<file path="src/rtl/pipe_credit_fifo_pkg.sv">
// Shared sizing helpers for the credit FIFO: pointer/count widths, stall threshold
// and parameter-legality tests, all evaluated at elaboration time.
package pipe_credit_fifo_pkg;

    localparam int DEF_WIDTH        = 64;
    localparam int DEF_DEPTH        = 16;
    localparam int DEF_AFULL_MARGIN = 4;

    function automatic int ptr_width(input int depth);
        return $clog2(depth);
    endfunction

    // One extra bit so that a completely full buffer (count == depth) is representable.
    function automatic int cnt_width(input int depth);
        return $clog2(depth) + 1;
    endfunction

    function automatic int stall_thresh(input int depth, input int margin);
        return depth - margin;
    endfunction

    function automatic bit is_pow2(input int v);
        return (v > 0) && ((v & (v - 1)) == 0);
    endfunction

    function automatic bit margin_ok(input int depth, input int margin);
        return (margin >= 1) && (margin < depth);
    endfunction

    localparam int PTR_W        = ptr_width(DEF_DEPTH);
    localparam int CNT_W        = cnt_width(DEF_DEPTH);
    localparam int STALL_THRESH = stall_thresh(DEF_DEPTH, DEF_AFULL_MARGIN);

endpackage

</file>
<file path="src/rtl/pipe_credit_fifo.sv">
// Elastic FWFT buffer behind a no-backpressure pipe: valid-only input, valid/ready
// output, early stall flag sized for upstream in-flight words, sticky loss flag.
module pipe_credit_fifo
    import pipe_credit_fifo_pkg::*;
#(
    parameter int WIDTH        = DEF_WIDTH,
    parameter int DEPTH        = DEF_DEPTH,
    parameter int AFULL_MARGIN = DEF_AFULL_MARGIN
) (
    input  logic                     clk,
    input  logic                     rst,
    input  logic                     valid_i,
    input  logic [WIDTH-1:0]         data_i,
    output logic                     stall_o,
    output logic                     valid_o,
    output logic [WIDTH-1:0]         data_o,
    input  logic                     ready_i,
    output logic [$clog2(DEPTH):0]   count_o,
    output logic                     overflow_o
);

    localparam int PTR_W = ptr_width(DEPTH);
    localparam int CNT_W = cnt_width(DEPTH);
    localparam logic [CNT_W-1:0] FULL_CNT  = CNT_W'(DEPTH);
    localparam logic [CNT_W-1:0] STALL_CNT = CNT_W'(stall_thresh(DEPTH, AFULL_MARGIN));

    generate
        if (!is_pow2(DEPTH) || DEPTH < 4) begin : g_bad_depth
            $error("pipe_credit_fifo: DEPTH must be a power of two and at least 4");
        end
        if (!margin_ok(DEPTH, AFULL_MARGIN)) begin : g_bad_margin
            $error("pipe_credit_fifo: AFULL_MARGIN must satisfy 1 <= AFULL_MARGIN < DEPTH");
        end
    endgenerate

    logic [WIDTH-1:0] mem [DEPTH];
    logic [PTR_W-1:0] wr_ptr_reg;
    logic [PTR_W-1:0] rd_ptr_reg;
    logic [CNT_W-1:0] count_reg;
    logic [CNT_W-1:0] count_next;
    logic             overflow_reg;

    logic push;
    logic pop;
    logic full;
    logic wr_en;
    logic drop;

    // A pop in the same cycle frees the slot, so a push at full is still accepted.
    always_comb begin
        push       = valid_i;
        pop        = valid_o & ready_i;
        full       = (count_reg == FULL_CNT);
        wr_en      = push & (~full | pop);
        drop       = push & full & ~pop;
        count_next = count_reg;
        if (wr_en && !pop) begin
            count_next = count_reg + CNT_W'(1);
        end else if (pop && !wr_en) begin
            count_next = count_reg - CNT_W'(1);
        end
    end

    always_ff @(posedge clk or posedge rst) begin
        if (rst) begin
            wr_ptr_reg   <= '0;
            rd_ptr_reg   <= '0;
            count_reg    <= '0;
            overflow_reg <= 1'b0;
        end else begin
            count_reg <= count_next;
            if (wr_en) begin
                wr_ptr_reg <= wr_ptr_reg + PTR_W'(1);
            end
            if (pop) begin
                rd_ptr_reg <= rd_ptr_reg + PTR_W'(1);
            end
            if (drop) begin
                overflow_reg <= 1'b1;
            end
        end
    end

    // Storage carries no reset so it can map onto distributed RAM.
    always_ff @(posedge clk) begin
        if (wr_en) begin
            mem[wr_ptr_reg] <= data_i;
        end
    end

    assign data_o     = mem[rd_ptr_reg];
    assign valid_o    = (count_reg != '0);
    assign stall_o    = (count_reg >= STALL_CNT);
    assign count_o    = count_reg;
    assign overflow_o = overflow_reg;

endmodule

</file>
<file path="config.mk">
export PLATFORM = ihp-sg13g2
export DESIGN_NAME = pipe_credit_fifo
export DESIGN_NICKNAME = d
export VERILOG_FILES = /design/src/rtl/pipe_credit_fifo_pkg.sv /design/src/rtl/pipe_credit_fifo.sv
export SDC_FILE = /design/constraint.sdc
export NUM_CORES = 1
export LEC_CHECK = 0
export ABC_CLOCK_PERIOD_IN_PS = 2380
export BUFFER_PORTS_ARGS = -buffer_cell sg13g2_buf_2
export CORE_AREA = 20 20 390 467
export CTS_CLUSTER_SIZE = 4
export DETAILED_ROUTE_END_ITERATION = 10
export DIE_AREA = 0 0 410 487
export PLACE_DENSITY = 0.72
export REMOVE_ABC_BUFFERS = 1
export SLEW_MARGIN = 20
export SYNTH_ARGS = -nofsm -noshare
export SYNTH_HDL_FRONTEND = slang
export SYNTH_SLANG_ARGS = --single-unit
export TNS_END_PERCENT = 5
</file>
<file path="constraint.sdc">
create_clock -name clk -period 2.38 [get_ports clk]
set_input_delay 0.476 -clock clk [delete_from_list [all_inputs] [get_ports clk]]
set_output_delay 0.476 -clock clk [all_outputs]
set_load 0.05 [all_outputs]
</file>
==> results of run 1 <==
## path summary, 6_finish.rpt
kind,end,startpoint,cells after the start,slack (ps)
worst max register to register,mem[2][4]$_DFFE_PP_,count_o[1]$_DFFE_PP0P_,7,450
worst min register to register,overflow_o$_DFFE_PP0P_,overflow_o$_DFFE_PP0P_,1,280
worst min-delay path,mem[8][10]$_DFFE_PP_,data_i[10],2,250
min in group asynchronous,count_o[1]$_DFFE_PP0P_,rst,2,430
worst max-delay path,data_o[27],rd_ptr_reg[0]$_DFFE_PP0P_,8,40
max in group asynchronous,rd_ptr_reg[2]$_DFFE_PP0P_,rst,3,1570
## metrics by stage
step | power [mW] | setup TNS, ps
global placement | 59.2 | 0
CTS | 88.9 | -402
global route | 92.0 | -212
finish | 89.1 | 0
detailed placement | 59.5 | 0
floorplan | 53.9 | -1179310
## placed cells by master, fill, tap and decap left out, types with 2 or more instances in the layout
cell,synthesis,final
buf_1,127,300
nor3_2,7,7
nand3_1,10,10
mux2_2,16,16
nor2_2,1,2
a21o_1,3,3
buf_4,56,50
nor3_1,2,2
nor4_2,3,23
nand4_1,5,5
tiehi,1,1024
inv_1,2,2
xnor2_1,9,9
xor2_1,2,2
nor4_1,39,19
buf_8,22,41
and2_1,3,2
mux4_1,256,256
nand2b_1,10,9
nor2_1,157,156
or2_2,0,2
dfrbpq_1,1038,1037
mux2_1,1010,1010
nand2_2,1,3
buf_2,48,238
buf_16,99,353
nor2b_1,7,6
a22oi_1,53,53
nand2_1,33,31
## power breakdown
group          switching, mW  internal (mW)
clock                   7.48           21.5
combinational           9.86           12.3
sequential              2.94           35.0
## layout make-up
cell class                      count  area, sq um  area share (%)
Multi-Input combinational cell   1635        31900            28.4
Inverter                            2         10.9         0.00970
Clock buffer                      353        16000            14.3
Sequential cell                  1038        50900            45.3
Tie cell                         1024         7430            6.62
Timing Repair Buffer              629         6030            5.37
Clock inverter                      1         7.26         0.00647
## routing by layer
metal / wire [um] / up-vias
Metal5: 5 / -
Metal4: 2130 / 2
Metal3: 69600 / 276
Metal2: 91200 / 13000
Metal1: - / 14600
## synth_stat cells, types with 2 or more instances
library cell and count:
a21o_1 3, nand2_1 33, buf_1 127, inv_1 2, nor4_2 3, xnor2_1 9
nand3_1 10, nor2b_1 7, buf_8 22, and2_1 3, mux2_1 1010, nand4_1 5
a22oi_1 53, nor4_1 39, buf_2 48, xor2_1 2, nand2b_1 10, mux4_1 256
buf_16 99, dfrbpq_1 1038, nor3_2 7, mux2_2 16, nor2_1 157, nor3_1 2
or2_1 2, buf_4 56
## logic make-up after synthesis
logic type	Yosys count	share of synthesized area, %
mux	1282	31.7
xor+xnor	11	0.178
other cells	1	0.00809
simple gates	283	2.69
buf+inv	354	8.02
flops	1038	56.7
compound gates	59	0.720
## worst reg2reg max path, stage delays in order, from the launching register on
cell and delay (ps):
dfrbpq_1 230, nor4_2 240, nand2_2 180, buf_1 170, nand3_1 180, buf_2 210
buf_1 360, mux2_1 240
## repair_timing
| item | CTS | global route |
|---|---|---|
| resized for setup | 56 | 66 |
| pin swaps | 0 | 6 |
| setup endpoints to repair | 60 | 56 |
| endpoints found under the hold margin | 0 | 0 |
| setup buffers | 5 | 0 |
==> key figures, run 1 <==
Timing
  – Layout Skew: 13.2 ps
  – Post-route setup slack: 38.0 ps
  – Max-slew headroom: 65.2%
  – Worst hold slack: approximately 250 ps
  – RSZ-0062 raised after global routing: yes
  – Fin crit period: 2340 ps
  – Final setup violation count: 0
  – Worst-margin pin slew: 873 ps
  – Pins over their fanout limit: 1
  – Fmax: 427 MHz
  – Final hold vios: 0
  – Period utilization: between 90% and 100%
  – Slew Limit Fails: 0

Routing
  – Routed WL: 163000 um
  – Detail Route Antenna Nets: 0
  – DR WL/cell: 34.8 um
  – First-pass iteration count of the detailed router: 5
  – 1st-iter DRT viols: 1069
  – Via density: 5.94
  – # DRC: 0
  – Via Count: 27800

GRT
  – First-pass GRT wire length: 243000 um
  – Total GRT Usage: 10.5%
  – Vias in the first global route: 30900
  – Initial antenna violation count: 1
  – Busiest metal layer after global routing: Metal2
  – Maximum number of pins on one net before global-route repair: 17
  – Metal3 Resource Use GR: between 10% and 20%
  – Final global-route overflow total: 0
  – Metal2 global-route usage: 26.2%
  – Global Route Metal4 Usage: less than 1%

Place
  – Placed cell count: 4323
  – Area after DPL: 95500 sq um
  – Number of port buffers: 139
  – Placer Congestion: approximately 0.48
  – Post-DP HPWL: 115000 um
  – Setup WS pre-CTS: slightly above 60 ps

Logic synthesis
  – Post-synth top area cell: dfrbpq_1
  – Register area share after synthesis: 56.7%
  – Syn Inst Count: 3028
  – #FFs+latches synth: between 1000 and 1500
  – Netlist cell types: 35
  – Yosys top cell area share: 56.7%
  – Ys flop type: dfrbpq_1
  – Area of the mapped netlist: around 90000 sq um
  – Yosys warning total: 1
  – Avg Cell Area, Syn: 29.6 sq um
  – Top cells by area, synth: dfrbpq_1, mux2_1, mux4_1

Clock network
  – CTS tree: done
  – Cts bufs inserted: 341
  – Bufs on Longest Clock Path: 4
  – Clock Latency Late Sink: 420 ps
  – Root buf cell: buf_16
  – H-tree depth: 6
  – Post-CTS Hold Buffers: 0
  – Worst-path clk slew: 20 ps
  – TritonCTS Sinks: 1038

Floorplan
  – IO Pins: 140
  – Num rows: 117
  – Die width: 410 um
  – Core Region: 163000 sq um
  – TAP cells: 0
  – Initial Util: a little over half
  – Die area: 200000 sq um
  – Die height: 487 um

Critical path
  – Slowest CP cell: nor4_1
  – Critical path launch point type: flop
  – Crit-path cells: buf_8 -> buf_8 -> buf_4 -> buf_1 -> mux4_1 -> nor2_1 -> nor4_1 -> buf_2
  – Crit path max-delay family: buffers and inverters
  – Crit-path max FO: 8
  – Worst Path Buf+Inv: 5
  – Critical path class: flop to output port
  – CP max stage delay: between 200 and 300 ps
  – CP most frequent cell: buf_8
  – Nature of the critical path endpoint: output port
  – Critical Path RT: approximately 1900 ps
  – Arr. time, crit path: 1870 ps

Finish
  – Fill count: ~6500
  – Finished Layout Cells: 4682
  – Top reg by flops: mem
  – Fin util: 68.6%
  – Layout cell share with drive strength beyond 1: 15.8%
  – Final net count: 4739
  – Inserted Diodes: 0
  – Synth-to-layout area growth: 25.1%
  – Max reg flops: 1024
  – Cell area after layout: about 110000 sq um

Power and ir drop
  – PD cells: 794 nW/um^2
  – Leak: 4290 nW
  – VDD IR max: 0.0125 V

Run
  – Max_cap viols: 0

Status
  – Outcome: finished, violations left
  – Failing checks: fanout limit

Worst hold path
  – Class of the worst hold path: input pin to flop
(Power assumes the default switching activity.)
==> run 2: changes to the inputs <==
Settings changed: CORE_AREA 20 20 390 467 to 20 20 351 519, DIE_AREA 0 0 410 487 to 0 0 371 539, PLACE_DENSITY 0.72 to 0.73.
==> key figures, run 2 (synthesis gave the netlist of run 1 again) <==
Power and ir drop
  – NetSw: 20.2 mW (-0.42%)
  – Sequential Power Share: 42.7% (about the same)
  – Logic pwr share: 24.8% (about the same)
  – Sw frac: 22.7% (-0.060 points)
  – PD cells: 792 nW/um^2 (-0.22%)
  – Leak: 4320 nW (+0.67%)
  – VDD IR max: 0.0163 V (+30%)
  – Clock share of power: 32.5% (about the same)
  – P_int: 68.8 mW (about the same)

Status
  – Failing checks: fanout limit
  – Outcome: finished, violations left

Finish
  – Final net count: 4736 (-0.063%)
  – Sequential cell area: 50900 sq um (about the same)
  – Most common cell after layout, fill and taps aside: dfrbpq_1
  – Inserted Diodes: 0 (unchanged)
  – Commonest cells after routing, fill and taps aside: dfrbpq_1, tiehi, mux2_1
  – Fill count: 6513 (-0.28%)
  – Fin util: 68.6% (-0.084 points)
  – Top reg by flops: mem
  – Area of the multi-input gates: 31800 sq um (about the same)
  – Cell area after layout: 112000 sq um (about the same)
  – Layout cell share with drive strength beyond 1: 16.0% (+0.20 points)
  – Synth-to-layout area growth: 25.2% (about the same)
  – Max reg flops: 1024 (unchanged)

Clock network
  – Worst-path clk slew: 20 ps (about the same)
  – CTS tree: done
  – Post-CTS Hold Buffers: 0 (unchanged)
  – Root buf cell: buf_16
  – H-tree depth: 6 (unchanged)
  – TritonCTS Sinks: 1038 (unchanged)
  – Bufs on Longest Clock Path: 4 (unchanged)
  – Cts bufs inserted: 341 (unchanged)
  – Clock Latency Late Sink: 430 ps (about the same)

Timing
  – Fmax: 430 MHz (+0.65%)
  – Fin crit period: 2330 ps (-15.2 ps)
  – Final hold vios: 0 (unchanged)
  – Period utilization: 97.8% (-0.64 points)
  – Slew Limit Fails: 0 (unchanged)
  – Worst-margin pin slew: 414 ps (-459 ps)
  – Max-slew headroom: 83.5% (+18 points)
  – Layout Skew: 23.6 ps (+10.4 ps)
  – Post-route setup slack: 53.1 ps (+15.2 ps)
  – RSZ-0062 raised after global routing: yes
  – Worst hold slack: 248 ps (-4.21 ps)
  – Final setup violation count: 0 (unchanged)
  – Pins over their fanout limit: 1 (unchanged)

Floorplan
  – Num rows: 131 (+12%)
  – Die area: 200000 sq um (+0.15%)
  – Initial Util: 54.8% (-0.10 points)
  – IO Pins: 140 (unchanged)
  – Die height: 539 um (+11%)
  – TAP cells: 0 (unchanged)
  – Core Region: 164000 sq um (+0.19%)
  – Die width: 371 um (-9.5%)

GRT
  – Initial antenna violation count: 1 (unchanged)
  – Global Route Metal4 Usage: 0.272% (+0.12 points)
  – Metal3 Resource Use GR: 16.2% (-0.25 points)
  – Total GRT Usage: 10.5% (about the same)
  – Maximum number of pins on one net before global-route repair: 17 (unchanged)
  – Vias in the first global route: 31000 (+0.27%)
  – Final global-route overflow total: 0 (unchanged)
  – First-pass GRT wire length: 244000 um (+0.16%)
  – Busiest metal layer after global routing: Metal2
  – Metal2 global-route usage: 26.6% (+0.34 points)

Place
  – Setup WS pre-CTS: 151 ps (+89.5 ps)
  – Placer Congestion: 0.490 (+2.9%)
  – Number of port buffers: 139 (unchanged)
  – Area after DPL: 95600 sq um (+0.12%)
  – Post-DP HPWL: 116000 um (+0.35%)

Critical path
  – Critical path launch point type: flop
  – Crit-path max FO: 8 (unchanged)
  – Arr. time, crit path: 1850 ps (-20 ps)
  – Nature of the critical path endpoint: output port
  – Critical Path RT: 1900 ps (about the same)
  – Critical path class: flop to output port

Routing
  – Via Count: 27800 (+0.065%)
  – Routed WL: 162000 um (-0.57%)
  – Detail Route Antenna Nets: 0 (unchanged)
  – 1st-iter DRT viols: 1128 (+5.5%)
  – DR WL/cell: 34.6 um (-0.50%)
  – # DRC: 0 (unchanged)
  – Via density: 5.95 (+0.13%)
  – First-pass iteration count of the detailed router: 5 (unchanged)

Worst hold path
  – Class of the worst hold path: input pin to flop

Run
  – Max_cap viols: 0 (unchanged)
[run 2: cell count changes in the layout (fill, tap and decap cells not counted), sizes merged]
| cell | delta |
|---|---|
| buf | -3 |
[run 2: area by class of cell]
class                      instances  share of cell area [%]
timing repair buffer             626                    5.46
sequential                      1038                    45.3
clock inverter                     1                 0.00646
inverter                           2                 0.00970
multi-input combinational       1635                    28.4
tie                             1024                    6.62
clock buffer                     353                    14.3
[run 2: power by group through the flow]
stage	logic, mW	clock network [mW]	registers (mW)
floorplan	16.4	0	37.5
global placement	21.2	0	38.0
detailed placement	21.4	0	38.1
CTS	21.9	29.0	38.0
global route	23.6	29.8	38.6
finish	22.0	28.9	38.0
[run 2: worst max-delay path, cell delays in order, from the launching register on]
cell	delay, ps
dfrbpq_1	200
buf_2	180
buf_1	170
or2_2	180
buf_2	190
nor2_1	70
nor4_1	230
buf_2	220
[run 2: path summary, 6_finish.rpt]
| check | from | endpoint | slack [ps] | depth (start not counted) |
|---|---|---|---|---|
| setup / recovery | rd_ptr_reg[2]$_DFFE_PP0P_ | data_o[29] | 50 | 7 |
| hold / removal | data_i[2] | mem[14][2]$_DFFE_PP_ | 250 | 2 |
| setup reg to reg | count_o[1]$_DFFE_PP0P_ | mem[3][59]$_DFFE_PP_ | 520 | 8 |
| hold reg to reg | overflow_o$_DFFE_PP0P_ | overflow_o$_DFFE_PP0P_ | 290 | 1 |
| max in group asynchronous | rst | rd_ptr_reg[2]$_DFFE_PP0P_ | 1520 | 3 |
| min in group asynchronous | rst | count_o[3]$_DFFE_PP0P_ | 430 | 2 |
[run 2: metrics by stage]
step	TNS [ps]	std cells	total power, mW
after detailed placement	0	4323	59.6
after floorplan	-1179310	3699	53.9
after global routing	-656	4679	92.0
final	0	4679	89.0
after CTS	-294	4679	89.0
after global placement	0	4323	59.1
[run 2: per-layer routing]
metal | part of all wire [%] | routed length [um]
Metal4 | 1.7 | 2790
Metal2 | 56 | 90500
Metal3 | 42 | 68700
Metal5 | 0.022 | 36
[run 2: what timing repair did]
| item | in CTS | in global routing |
|---|---|---|
| setup buffers | 2 | 0 |
| pin swaps | 1 | 2 |
| gates cloned | 0 | 0 |
| resized for setup | 70 | 58 |
| setup endpoints to repair | 58 | 61 |
==> run 3: changes to the inputs <==
Settings changed: ABC_CLOCK_PERIOD_IN_PS 2380 to 3000, REMOVE_ABC_BUFFERS 1 to default.
Clock period 2.38 ns to 3 ns, I/O delays scaled along.
==> key figures, run 3 (synthesis gave the netlist of run 1 again) <==
GRT
  – Maximum number of pins on one net before global-route repair: 17 (unchanged)
  – Vias in the first global route: 30700 (-0.80%)
  – Initial antenna violation count: 1 (unchanged)
  – Total GRT Usage: 10.7% (+0.14 points)
  – Final global-route overflow total: 0 (unchanged)
  – First-pass GRT wire length: 244000 um (+0.30%)

Place
  – Number of port buffers: 139 (unchanged)
  – Placer Congestion: 0.486 (-0.69%)
  – Post-DP HPWL: 119000 um (+2.6%)

Finish
  – Fin util: 67.8% (-0.77 points)
  – Synth-to-layout area growth: 23.8%
  – Commonest cells after routing, fill and taps aside: dfrbpq_1, tiehi, mux2_1
  – Max reg flops: 1024 (unchanged)
  – Most common cell after layout, fill and taps aside: dfrbpq_1
  – Top reg by flops: mem
  – Inserted Diodes: 0 (unchanged)
  – Layout cell share with drive strength beyond 1: 13.5% (-2.6 points)
  – Final net count: 4711 (-0.53%)

Status
  – Failing checks: fanout limit
  – Outcome: finished, violations left

Clock network
  – Cells resized by post-CTS repair: 0 (-100%)
  – Clock Latency Late Sink: 430 ps (about the same)
  – Worst-path clk slew: 20 ps (about the same)
  – H-tree depth: 6 (unchanged)
  – CTS tree: done
  – Root buf cell: buf_16
  – Post-CTS Hold Buffers: 0 (unchanged)
  – Bufs on Longest Clock Path: 4 (unchanged)
  – Post-CTS Setup Bufs: 0 (-2)
  – Cts bufs inserted: 341 (unchanged)
  – TritonCTS Sinks: 1038 (unchanged)

Timing
  – Pins over their fanout limit: 1 (unchanged)
  – Fmax: 355 MHz
  – Layout Skew: 17.1 ps (-6.53 ps)
  – Max-slew headroom: 63.2% (-20 points)
  – Period utilization: roughly 94%
  – Final hold vios: 0 (unchanged)
  – Fin crit period: roughly 2800 ps
  – Final setup violation count: 0 (unchanged)
  – Slew Limit Fails: 0 (unchanged)
  – Worst hold slack: 297 ps (+49.1 ps)
  – Worst-margin pin slew: 924 ps (+510 ps)

Power and ir drop
  – VDD IR max: 0.00932 V (-43%)
  – Leak: 4370 nW (+1.2%)
  – PD cells: 631 nW/um^2 (-20%)

Critical path
  – Critical path class: flop to output port
  – Arr. time, crit path: 2210 ps (+360 ps)
  – Critical path launch point type: flop
  – Nature of the critical path endpoint: output port
  – Critical Path RT: 2400 ps (+500 ps)
  – Crit-path max FO: 8 (unchanged)

Floorplan
  – Num rows: 131 (unchanged)
  – Die width: 371 um (unchanged)
  – TAP cells: 0 (unchanged)
  – Die height: 539 um (unchanged)
  – Die area: 200000 sq um (unchanged)
  – Initial Util: 54.8% (unchanged)
  – IO Pins: 140 (unchanged)
  – Core Region: 164000 sq um (unchanged)

Routing
  – Via density: 6.02 (+1.2%)
  – Via Count: 28000 (+0.66%)
  – 1st-iter DRT viols: 1399 (+24%)
  – Detail Route Antenna Nets: 0 (unchanged)
  – # DRC: 0 (unchanged)
  – DR WL/cell: 35.4 um (+2.2%)
  – Routed WL: 165000 um (+1.7%)
  – First-pass iteration count of the detailed router: 5 (unchanged)

Run
  – Max_cap viols: 0 (unchanged)

Worst hold path
  – Class of the worst hold path: flop to flop
==> run 3: cell count changes in the layout (fill, tap and decap cells not counted), sizes merged <==
cell / change
buf: -25
==> run 3: path summary, 6_finish.rpt <==
check                                     startpoint                         to  slack [ps]  cells after the start
max                        rd_ptr_reg[0]$_DFFE_PP0P_                 data_o[53]         190                      7
min                           overflow_o$_DFFE_PP0P_     overflow_o$_DFFE_PP0P_         300                      1
max reg2reg                   count_o[1]$_DFFE_PP0P_       mem[0][30]$_DFFE_PP_         830                      7
min reg2reg                   overflow_o$_DFFE_PP0P_     overflow_o$_DFFE_PP0P_         300                      1
max in group asynchronous                        rst  rd_ptr_reg[2]$_DFFE_PP0P_        2060                      3
min in group asynchronous                        rst     count_o[1]$_DFFE_PP0P_         520                      2
==> run 3: final cells by class <==
| cell class | instances | area, sq um |
|---|---|---|
| Tie cell | 1024 | 7430 |
| Inverter | 2 | 10.9 |
| Clock inverter | 1 | 7.26 |
| Timing Repair Buffer | 601 | 5060 |
| Multi-Input combinational cell | 1635 | 31600 |
| Sequential cell | 1038 | 50900 |
| Fill cell | 6578 | 52800 |
| Clock buffer | 353 | 16000 |
==> run 3: report_power, final <==
part | total (mW) | internal (mW) | switching [mW]
Combinational | 16.9 | 9.18 | 7.71
Sequential | 30.1 | 27.8 | 2.36
Clock | 23.0 | 17.0 | 5.92
==> run 3: stage by stage <==
step                      setup slack, ps  power (mW)  TNS [ps]  cells  instance area [sq um]
after floorplan                       905        43.1         0   4051                  97100
after global placement                459        46.8         0   4300                  95000
after detailed placement              439        47.2         0   4300                  95000
after CTS                            33.3        70.3         0   4654                 111000
after global routing                -4.01        72.3     -4.01   4654                 111000
final                                 186        70.0         0   4654                 111000
==> run 3: worst max-delay path, stage by stage (launching register included) <==
cell and delay, ps:
dfrbpq_1 280, buf_1 180, buf_1 260, buf_1 400, mux4_1 330, a22oi_1 90
nand2_1 90, buf_2 160
==> run 3: metal layers <==
metal / part of all wire [%] / wire [um] / GRT usage [%] / vias up
Metal2: 57 / 93600 / 27.6 / 13100
Metal5: 0 / 0 / 0 / -
Metal3: 41 / 68000 / 16.0 / 403
Metal1: - / - / - / 14500
Metal4: 1.9 / 3190 / 0.243 / 0
